`src/rtl/alu_muldiv_seq.sv`:
```
// alu_muldiv_seq: 32-bit unsigned MUL/MULHU/DIVU/REMU sequencer.
// It produces one result bit per cycle by driving the shared external ALU
// (one add or subtract per cycle) and keeps the shift/accumulate state locally.
module alu_muldiv_seq #(
    parameter bit DIVZ_FAST = 1'b1
) (
    input  logic        clk,
    input  logic        rst,
    input  logic        req_valid,
    output logic        req_ready,
    input  logic [1:0]  req_op,
    input  logic [31:0] req_a,
    input  logic [31:0] req_b,
    output logic        resp_valid,
    input  logic        resp_ready,
    output logic [31:0] resp_data,
    output logic        busy,
    output logic [31:0] alu_a,
    output logic [31:0] alu_b,
    output logic [3:0]  alu_op,
    input  logic [31:0] alu_result,
    input  logic        alu_cout
);

    localparam int unsigned W  = 32;
    localparam int unsigned CW = 6;

    localparam logic [3:0] ALU_ADD = 4'b0010;
    localparam logic [3:0] ALU_SUB = 4'b0110;

    typedef enum logic [1:0] {
        S_IDLE = 2'd0,
        S_RUN  = 2'd1,
        S_DONE = 2'd2
    } state_t;

    state_t          state, state_n;
    logic [1:0]      op_q, op_n;
    logic [CW-1:0]   cnt, cnt_n;
    // acc: hi (multiply) / rem (divide)
    // qr : lo (multiply) / quo (divide)
    // opnd: mcand (multiply) / dvsr (divide)
    logic [W-1:0]    acc, acc_n;
    logic [W-1:0]    qr, qr_n;
    logic [W-1:0]    opnd, opnd_n;
    logic            req_ready_n;
    logic            resp_valid_n;
    logic [W-1:0]    resp_data_n;
    logic            busy_n;

    logic [W-1:0]    shifted;
    logic            take;
    logic            is_div_q;
    logic            accept;
    logic            divz_req;

    assign is_div_q = op_q[1];
    assign shifted  = {acc[W-2:0], qr[W-1]};
    // A set rem[31] means the shifted remainder exceeds 32 bits, so it is
    // always at least the divisor even when the ALU reports a borrow.
    assign take     = acc[W-1] | alu_cout;
    assign accept   = req_valid & req_ready;
    assign divz_req = req_op[1] & (req_b == '0);

    // ALU drive: a function of registered state only, never of req_*.
    always_comb begin
        alu_a  = '0;
        alu_b  = '0;
        alu_op = ALU_ADD;
        if (state == S_RUN) begin
            if (is_div_q) begin
                alu_a  = shifted;
                alu_b  = opnd;
                alu_op = ALU_SUB;
            end else begin
                alu_a  = acc;
                alu_b  = opnd;
                alu_op = ALU_ADD;
            end
        end
    end

    // Next-state, datapath update and registered-output next values.
    always_comb begin
        state_n      = state;
        op_n         = op_q;
        cnt_n        = cnt;
        acc_n        = acc;
        qr_n         = qr;
        opnd_n       = opnd;
        resp_valid_n = resp_valid;
        resp_data_n  = resp_data;

        unique case (state)
            S_IDLE: begin
                if (accept) begin
                    op_n   = req_op;
                    cnt_n  = '0;
                    acc_n  = '0;
                    qr_n   = req_op[1] ? req_a : req_b;
                    opnd_n = req_op[1] ? req_b : req_a;
                    if (DIVZ_FAST && divz_req) begin
                        state_n      = S_DONE;
                        resp_valid_n = 1'b1;
                        resp_data_n  = req_op[0] ? req_a : '1;
                    end else begin
                        state_n = S_RUN;
                    end
                end
            end

            S_RUN: begin
                cnt_n = cnt + CW'(1);
                if (is_div_q) begin
                    acc_n = take ? alu_result : shifted;
                    qr_n  = {qr[W-2:0], take};
                end else if (qr[0]) begin
                    acc_n = {alu_cout, alu_result[W-1:1]};
                    qr_n  = {alu_result[0], qr[W-1:1]};
                end else begin
                    acc_n = {1'b0, acc[W-1:1]};
                    qr_n  = {acc[0], qr[W-1:1]};
                end
                if (cnt == CW'(W - 1)) begin
                    state_n      = S_DONE;
                    resp_valid_n = 1'b1;
                    // op[0] selects the high/remainder half in both families.
                    resp_data_n  = op_q[0] ? acc_n : qr_n;
                end
            end

            S_DONE: begin
                if (resp_ready) begin
                    state_n      = S_IDLE;
                    resp_valid_n = 1'b0;
                end
            end

            default: begin
                state_n      = S_IDLE;
                resp_valid_n = 1'b0;
            end
        endcase

        req_ready_n = (state_n == S_IDLE);
        busy_n      = (state_n != S_IDLE);
    end

    // State and datapath registers with synchronous reset.
    always_ff @(posedge clk) begin
        if (rst) begin
            state      <= S_IDLE;
            op_q       <= '0;
            cnt        <= '0;
            acc        <= '0;
            qr         <= '0;
            opnd       <= '0;
            req_ready  <= 1'b1;
            resp_valid <= 1'b0;
            resp_data  <= '0;
            busy       <= 1'b0;
        end else begin
            state      <= state_n;
            op_q       <= op_n;
            cnt        <= cnt_n;
            acc        <= acc_n;
            qr         <= qr_n;
            opnd       <= opnd_n;
            req_ready  <= req_ready_n;
            resp_valid <= resp_valid_n;
            resp_data  <= resp_data_n;
            busy       <= busy_n;
        end
    end

endmodule

```
`config.mk`:
```
export PLATFORM = asap7
export DESIGN_NAME = alu_muldiv_seq
export DESIGN_NICKNAME = d
export VERILOG_FILES = /design/src/rtl/alu_muldiv_seq.sv
export SDC_FILE = /design/constraint.sdc
export NUM_CORES = 1
export LEC_CHECK = 0
export BUFFER_PORTS_ARGS = -buffer_cell BUFx2_ASAP7_75t_R
export CAP_MARGIN = 20
export CORE_MARGIN = 1
export CORE_UTILIZATION = 52
export CORNER = BC
export DETAILED_ROUTE_END_ITERATION = 16
export PLACE_DENSITY = 0.79
export SYNTH_ARGS = -nofsm -noshare
export SYNTH_HDL_FRONTEND = slang
export SYNTH_SLANG_ARGS = --single-unit
```
`constraint.sdc`:
```
# times in ps, capacitances in fF
create_clock -name clk -period 230 [get_ports clk]
set_clock_uncertainty 15 [all_clocks]
set_input_delay 0 -clock clk [delete_from_list [all_inputs] [get_ports clk]]
set_output_delay 0 -clock clk [all_outputs]
set_load 1 [all_outputs]
```
=== After elaboration in Yosys (flattened, before gate mapping) ===
Index checks and enable logic that the tools add are counted.

* Add/subtract/negate cells: 1
* Eq/ne operators: 7
* Mux-type cells: 34
* Bitwise logic cells: 3
* Reductions and logical operators: 9

{| class="wikitable"
|+ Operator list
! kind !! number
|-
| 2-to-1 mux 32 bit || 17
|-
| one-hot mux 32 bit (2 select lines) || 3
|-
| zero test 32 bit || 1
|-
| one-hot mux 6 bit (2 select lines) || 1
|-
| 2-to-1 mux 2 bit || 4
|-
| AND reduction 4 bit || 2
|-
| adder 6 x 1 -> 6 bit (second input constant) || 1
|-
| == test 6 x 5 -> 1 bit (second input constant) || 1
|-
| 2-to-1 mux 3 bit || 2
|-
| 2-to-1 mux 6 bit || 1
|-
| != test 2 bit (second input constant) || 3
|-
| one-hot mux 2 bit (3 select lines) || 1
|-
| zero test 2 bit || 2
|-
| 2-to-1 mux 1 bit || 4
|-
| AND reduction 2 bit || 2
|-
| nonzero test 2 bit || 2
|-
| one-hot mux 1 bit (3 select lines) || 1
|-
| bitwise AND 1 bit || 2
|-
| == test 2 x 1 -> 1 bit (second input constant) || 1
|-
| == test 2 bit (second input constant) || 1
|-
| != test 2 x 1 -> 1 bit (second input constant) || 1
|-
| bitwise OR 1 bit || 1
|}

* Bits in registers: 141
* Output and inout port bits: 103
* Logic and storage cells: 64

=== Longest topological paths before layout ===
Gate-level depths: netlist (run 1).

* Depth after elaboration: 6
* Depth in mapped cells: 8
* Gate-level depth less buffers: 6

=== Least setup slack after synthesis (run 1) ===
Ideal clock, no wire load.

* Path kind: reg2reg
* Start point: register cnt[0]
* End point: register resp_data[31]
* Arrival: 202.4 ps
* Path slack: -2.5 ps
* Cell stages (with the launch flop): 8
* Path buffers: 1
* Period minus slack after synthesis: 232.5 ps
* Path through: DFFHQNx1 OR3x1 OR4x1 OR2x6 OA31x2 BUFx6f AOI211x1 AO21x1

* Longest elaborated chain between the ends: 3

{| class="wikitable"
|+ Ends and longest elaborated chain
! item !! RTL line !! source
|-
| start: declaration || 39 || <nowiki>logic [CW-1:0] cnt, cnt_n;</nowiki>
|-
| start signal: assignment || 165 || <nowiki>cnt <= cnt_n;</nowiki>
|-
| == test 6 x 5 -> 1 bit || 124 || <nowiki>if (cnt == CW'(W - 1)) begin</nowiki>
|-
| != test 2 x 1 -> 1 bit (no source line) || - ||
|-
| AND reduction 4 bit (no source line) || - ||
|-
| end signal: assignment || 171 || <nowiki>resp_data <= resp_data_n;</nowiki>
|-
| end: declaration || 16 || <nowiki>output logic [31:0] resp_data,</nowiki>
|}

No other way between the ends.
A chain may end at the register's enable or synchronous reset.

=== Worst setup path in the final report (run 1) ===
* Start point: register op_q[1]
* End point: register resp_data[29]

* Longest elaborated chain between the ends: 4

{| class="wikitable"
|+ Ends and longest elaborated chain
! item !! RTL line !! source
|-
| start: declaration || 38 || <nowiki>logic [1:0] op_q, op_n;</nowiki>
|-
| start signal: assignment || 164 || <nowiki>op_q <= op_n;</nowiki>
|-
| 2-to-1 mux 32 bit || 114 || <nowiki>if (is_div_q) begin</nowiki>
|-
| 2-to-1 mux 32 bit * || 128 || <nowiki>resp_data_n = op_q[0] ? acc_n : qr_n;</nowiki>
|-
| 2-to-1 mux 32 bit * || 124 ||
|-
| one-hot mux 32 bit (2 select lines) * || 94 || <nowiki>unique case (state)</nowiki>
|}

Every way passes the cells marked *; elsewhere a longest branch is shown, timed or not. The select of a mux whose other input is x is not followed.

==> results of run 1 <==
registers in the layout, summed over array words and instances, names as in the netlist, 2 cells and up:
signal     flops
qr            32
state          2
opnd          32
op_q           2
resp_data     32
cnt            6
acc           32
placed cells by master, fill, tap and decap left out, types with 4 or more instances in the layout:
cell | netlist | final
BUFx2 | 121 | 565
AND2x2 | 150 | 149
DFFHQNx1 | 141 | 138
OA211x2 | 122 | 122
AO21x1 | 117 | 117
NAND2x1 | 112 | 110
INVx1 | 90 | 87
BUFx3 | 0 | 61
OA21x2 | 46 | 46
NOR2x1 | 72 | 41
AND3x1 | 38 | 38
AO221x1 | 33 | 33
AO32x1 | 33 | 33
NOR2x2 | 0 | 31
AOI211x1 | 30 | 30
AO21x2 | 29 | 29
AOI21x1 | 29 | 29
OR2x2 | 27 | 27
BUFx6f | 6 | 21
BUFx10 | 0 | 16
OR3x1 | 10 | 9
OR4x1 | 8 | 8
OA222x2 | 7 | 7
INVx3 | 0 | 5
INVx2 | 1 | 4
BUFx24 | 0 | 4
BUFx16f | 0 | 4
BUFx12f | 0 | 4
area by class of cell:
cell class	count	area, sq um	area share, %
Clock buffer	23	5.22	2.62
Clock inverter	9	0.787	0.395
Inverter	91	4.04	2.03
Multi-Input combinational cell	880	91.7	46.1
Sequential cell	141	41.2	20.7
Tap cell	122	3.56	1.79
Tie cell	3	0.131	0.0659
Timing Repair Buffer	657	52.5	26.4
worst reg2reg max path: cells and delay by family (launching register included):
kind                   cells  stage delay (ps)
AOI/OAI and AO/OA          4              101
buffers and inverters      3               50
DFF                        1               46
and+or+nand+nor            1               19
power groups by stage:
stage | registers (mW) | logic [mW] | clock network (mW)
6_report | 1.10 | 1.15 | 1.10
5_1_grt | 1.10 | 1.18 | 1.12
4_1_cts | 1.09 | 1.03 | 1.09
3_5_place_dp | 1.12 | 0.873 | 0
3_3_place_gp | 1.12 | 0.868 | 0
2_1_floorplan | 1.11 | 0.727 | 0
how the worst min path moves through the flow:
stage	to	slack, ps
after floorplan	busy$_SDFF_PP0_	-4
after global placement	cnt[5]$_SDFFE_PP0P_	10
after detailed placement	cnt[5]$_SDFFE_PP0P_	10
after CTS	op_q[0]$_SDFFE_PP0P_	-19
after global routing	acc[21]$_SDFFE_PP0P_	-0.4
final	acc[21]$_SDFFE_PP0P_	-0.2
metal layers:
| metal | vias up | global-route usage [%] |
|---|---|---|
| M3 | 1520 | 29.8 |
| M2 | 7754 | 36.4 |
| M7 | - | 0.0326 |
| M4 | 147 | 4.84 |
| M1 | 5458 | - |
| M6 | 2 | 0 |
| M5 | 2 | 2.43 |
repair_timing:
item | CTS | global route
hold endpoints to repair | 139 | 38
setup buffers | 5 | 15
gates cloned | 2 | 7
resized for setup | 8 | 58
endpoints found under the setup margin | 62 | 77
pin swaps | 2 | 22
hold buffers | 307 | 70
kinds of logic after synthesis:
kind of cell / Yosys count
compound gates: 457
simple gates: 423
other cells: 2
flops: 141
buf+inv: 218
==> impl_metrics.env, run 1 <==
export IMPL_synthTopCellsByArea="DFFHQNx1 (28%), OA211x2 (9.8%), AND2x2 (9.1%), AO21x1 (7.1%), NAND2x1 (6.8%)"
export IMPL_fill_cells=1242
export IMPL_setup_violations=22
export IMPL_io_buffers=202
export IMPL_grt_first_pass_wirelength_mm=6.75
export IMPL_synthArstFlopShare_pct=0
export IMPL_fin_util_pct=72.7
export IMPL_p_leak_nw=134
export IMPL_grt_usage_pct=15.1
export IMPL_drt_wl_total_mm=4.70
export IMPL_rows=61
export IMPL_insertion_delay_ps=65
export IMPL_hp_class="primary input to register"
export IMPL_antenna_diode_count=0
export IMPL_chipHeight_microns=18.7
export IMPL_p_switching_mw=1.04
export IMPL_max_slew_margin_rel_pct=57.3
export IMPL_worst_hold_slack_ps=-0.220
export IMPL_internal_power_mw=2.32
export IMPL_synth_largest_area_cell="DFFHQNx1"
export IMPL_wl_m2_mm=1.54
export IMPL_yosys_top_cells_count="AND2x2 (150), DFFHQNx1 (141), OA211x2 (122)"
export IMPL_die_w_microns=18.7
export IMPL_die_area_sq_um=349
export IMPL_layout_setup_ws_ps=-3.61
export IMPL_setup_worst_path_class="register to register"
export IMPL_yosys_area_share_adder_pct=0
export IMPL_peakVddDrop_v=0.00838
export IMPL_synth_cell_type_count=33
export IMPL_hold_violations=1
export IMPL_max_stage_delay_ps=46
export IMPL_initial_utilization_pct=52.8
export IMPL_power_density_nw_per_um2=16800
export IMPL_hp_start="alu_result[22]"
export IMPL_synth_warnings=1
export IMPL_total_power_mw=3.35
export IMPL_stdcell_count=1926
export IMPL_coreArea_sq_um=274
export IMPL_status="finished with violations"
export IMPL_pwr_share_comb_pct=34.4
export IMPL_vias_per_cell=7.73
export IMPL_holdPathStages=6
export IMPL_r2r_setup_slack_ps=-4
export IMPL_wl_per_cell_microns=2.44
export IMPL_violations="negative hold slack, negative setup slack"
export IMPL_syn2layout_area_growth_pct=37.7
export IMPL_cts_sinks=141
export IMPL_critical_path_startpoint="op_q[1]$_SDFFE_PP0P_"
export IMPL_max_cap_violations=0
export IMPL_synth_simple_area_share_pct=25.8
export IMPL_vias=14900
export IMPL_synth_comb_area_leader="compound AO/OA/AOI/OAI gates"
export IMPL_timing_rr_end="resp_data[29]$_SDFFE_PP0P_"
export IMPL_layout_min_cycle_time_ps=234
export IMPL_cts_tree="done"
export IMPL_synth_compound_area_share_pct=36.2
export IMPL_rsz0062_at_grt="yes"
export IMPL_seqPwrFrac_pct=32.7
export IMPL_clock_path_buffers=2
export IMPL_place_area_sq_um=159
export IMPL_cp_cell_sequence="BUFx6f > INVx2 > BUFx6f > OA211x2 > AO221x1 > OR2x2 > OA211x2 > AO21x2"
export IMPL_worst_slew_pin_slew_ps=136
export IMPL_ys_flop_type="DFFHQNx1"
export IMPL_ff2ff_path_depth=8
export IMPL_finalNetCount=1894
export IMPL_gr_total_overflow=0
export IMPL_switching_share_pct=30.9
export IMPL_seq_area_frac_synth_pct=28.4
export IMPL_crit_path_end_kind="register"
export IMPL_drt_iter0_markers=501
export IMPL_power_frac_clock_pct=32.9
export IMPL_crit_fanout=13
export IMPL_finalMaxSlewViolations=0
export IMPL_grt_max_degree=69
export IMPL_critPathTopFamily="compound AO/OA/AOI/OAI gates"
export IMPL_dr_pass1_iters=4
export IMPL_post_place_ws_ps=2.76
export IMPL_h_tree_depth=4
export IMPL_top_level_ports=206
export IMPL_synthMostInstantiatedCell="AND2x2"
export IMPL_worstPathRequired_ps=274
export IMPL_drc_errors=0
export IMPL_fmax_mhz=4280
export IMPL_clkSlewWorstSetupHoldPaths_ps=14
export IMPL_startpoint_type="register"
export IMPL_path_depth=8
export IMPL_grt_pass1_vias=12800
export IMPL_netlist_area_leader_share_pct=28.4
export IMPL_syn_inst=1241
export IMPL_tritoncts_num_buffers=17
export IMPL_post_route_cell_area_sq_um=199
export IMPL_clockRootBuffer="BUFx4"
export IMPL_syn_avg_cell_area_sq_um=0.117
export IMPL_reg2reg_from="op_q[1]$_SDFFE_PP0P_"
export IMPL_routed_wl_m3_mm=2.26
export IMPL_worst_path_buf_inv=3
export IMPL_highest_layer="M7"
export IMPL_ant_nets=0
export IMPL_critPathArrivalTime_ps=278
export IMPL_cpMaxStageDelayCell="DFFHQNx2"
export IMPL_fin_crit_sh_pct=102
export IMPL_dp_cells=1491
export IMPL_wl_m4_microns=805
export IMPL_fin_setup_tns_ps=-37.5
export IMPL_post_dp_hpwl_mm=2.80
export IMPL_synth_area_sq_um=145
export IMPL_worst_setup_path_endpoint="resp_data[29]$_SDFFE_PP0P_"
export IMPL_synth_xor_area_share_pct=0
export IMPL_drive_above_1_share_pct=61.9
export IMPL_gp_congestion=0.606
export IMPL_ys_ff_latch=141
No activity file was read; power rests on OpenSTA's default activity.
==> run 2: changes to the inputs <==
--- a/config.mk
+++ b/config.mk
@@ -12,6 +12,7 @@
 export CORNER = BC
 export DETAILED_ROUTE_END_ITERATION = 16
 export PLACE_DENSITY = 0.79
+export SKIP_CTS_REPAIR_TIMING = 1
 export SYNTH_ARGS = -nofsm -noshare
 export SYNTH_HDL_FRONTEND = slang
 export SYNTH_SLANG_ARGS = --single-unit
==> run 2 against run 1 <==
- the flow still finishes with violations (negative hold slack, negative setup slack)
- die area is the same
- flip-flop and latch count is the same
- core utilization down 1.8 points
- critical endpoint is now acc[31]$_SDFFE_PP0P_
- largest cell class unchanged
==> impl_metrics.env, run 2 (same netlist as run 1, synthesis figures left out) <==
export IMPL_status="finished with violations"
export IMPL_violations="negative hold slack, negative setup slack"
export IMPL_fmax_mhz=4120
export IMPL_layout_min_cycle_time_ps=242
export IMPL_gr_total_overflow=0
export IMPL_grt_max_degree=130
export IMPL_drive_above_1_share_pct=60.3
export IMPL_hp_class="primary input to register"
export IMPL_h_tree_depth=4
export IMPL_io_buffers=202
export IMPL_fin_crit_sh_pct=105
export IMPL_rows=61
export IMPL_place_area_sq_um=159
export IMPL_dr_pass1_iters=4
export IMPL_cts_sinks=141
export IMPL_fin_util_pct=70.9
export IMPL_grt_usage_pct=12.8
export IMPL_hold_violations=30
export IMPL_clock_path_buffers=2
export IMPL_fill_cells=1284
export IMPL_peakVddDrop_v=0.00917
export IMPL_drt_wl_total_mm=4.59
export IMPL_initial_utilization_pct=52.8
export IMPL_startpoint_type="register"
export IMPL_drt_iter0_markers=479
export IMPL_drc_errors=0
export IMPL_setup_violations=38
export IMPL_final_cell_mix="BUFx2 (498), AND2x2 (139), DFFHQNx1 (138), OA211x2 (122), AO21x1 (117)"
export IMPL_grt_pass1_vias=10900
export IMPL_insertion_delay_ps=63
export IMPL_finalNetCount=1820
export IMPL_die_w_microns=18.7
export IMPL_stdcell_count=1852
export IMPL_worst_slew_pin_slew_ps=148
export IMPL_die_area_sq_um=349
export IMPL_max_slew_margin_rel_pct=53.8
export IMPL_ant_nets=0
export IMPL_cts_tree="done"
export IMPL_fin_setup_tns_ps=-125
export IMPL_rsz0062_at_grt="yes"
export IMPL_dp_cells=1491
export IMPL_antenna_diode_count=0
export IMPL_worstPathRequired_ps=270
export IMPL_critPathArrivalTime_ps=282
export IMPL_grt_first_pass_wirelength_mm=5.75
export IMPL_crit_path_end_kind="register"
export IMPL_top_level_ports=206
export IMPL_worst_hold_slack_ps=-29.9
export IMPL_layout_setup_ws_ps=-12.4
export IMPL_clkSlewWorstSetupHoldPaths_ps=13
export IMPL_power_density_nw_per_um2=17000
export IMPL_p_leak_nw=131
export IMPL_crit_fanout=64
export IMPL_wl_per_cell_microns=2.48
export IMPL_setup_worst_path_class="register to register"
export IMPL_finalMaxSlewViolations=0
export IMPL_max_cap_violations=0
export IMPL_coreArea_sq_um=274
export IMPL_clockRootBuffer="BUFx4"
export IMPL_vias_per_cell=7.77
export IMPL_mostFrequentLayoutCell="BUFx2"
export IMPL_tritoncts_num_buffers=17
export IMPL_gp_congestion=0.606
export IMPL_chipHeight_microns=18.7
export IMPL_syn2layout_area_growth_pct=34.2
export IMPL_post_route_cell_area_sq_um=194
export IMPL_post_dp_hpwl_mm=2.80
export IMPL_vias=14400
==> run 2: cell types whose count changed in the layout (fill, tap and decap cells not counted), sizes merged <==
cell,previous run,this run
BUF,680,606
==> run 2: worst max-delay path, cell delays in order, from the launching register on <==
cell and delay [ps]:
DFFHQNx2 55, BUFx3 22, BUFx16f 18, OR3x1 30, OA211x2 25, BUFx2 17
OAI22x1 11, AND2x2 18
==> run 2: final cells by class <==
class / instances / area (sq um) / area share [%]
multi-input cells: 880 / 92.3 / 47.5
well taps: 122 / 3.56 / 1.83
clock inverters: 9 / 0.787 / 0.406
flip-flops and latches: 141 / 41.2 / 21.2
inverters: 91 / 4.04 / 2.08
repair buffers: 583 / 46.9 / 24.2
clock buffers: 23 / 5.22 / 2.69
tie cells: 3 / 0.131 / 0.0676
==> run 2: stage by stage <==
step                setup WS [ps]  power [mW]
detailed placement           2.76        1.99
floorplan                  -0.952        1.83
global placement             5.81        1.98
finish                      -12.4        3.29
global route                -12.4        3.35
CTS                         -47.5        3.06
==> run 2: final timing paths <==
kind                        start                   end  slack (ps)  depth (start not counted)
max          op_q[1]$_SDFFE_PP0P_  acc[31]$_SDFFE_PP0P_         -12                          7
min                     req_op[0]  op_q[0]$_SDFFE_PP0P_         -30                          4
max reg2reg  op_q[1]$_SDFFE_PP0P_  acc[31]$_SDFFE_PP0P_         -12                          7
min reg2reg   qr[29]$_SDFFE_PP0P_   qr[29]$_SDFFE_PP0P_          27                          1
==> run 2: routing by layer <==
layer,vias to the layer above,routed length [microns],GRT usage [%]
M3,1506,2180,23.0
M1,5310,-,-
M5,2,99,2.14
M6,0,3,0
M7,-,0,0
M2,7445,1490,33.2
M4,136,810,4.73
==> run 2: power breakdown <==
part	switching, mW	internal, mW	total [mW]
clock	0.427	0.672	1.10
combinational	0.518	0.581	1.10
sequential	0.0712	1.02	1.10
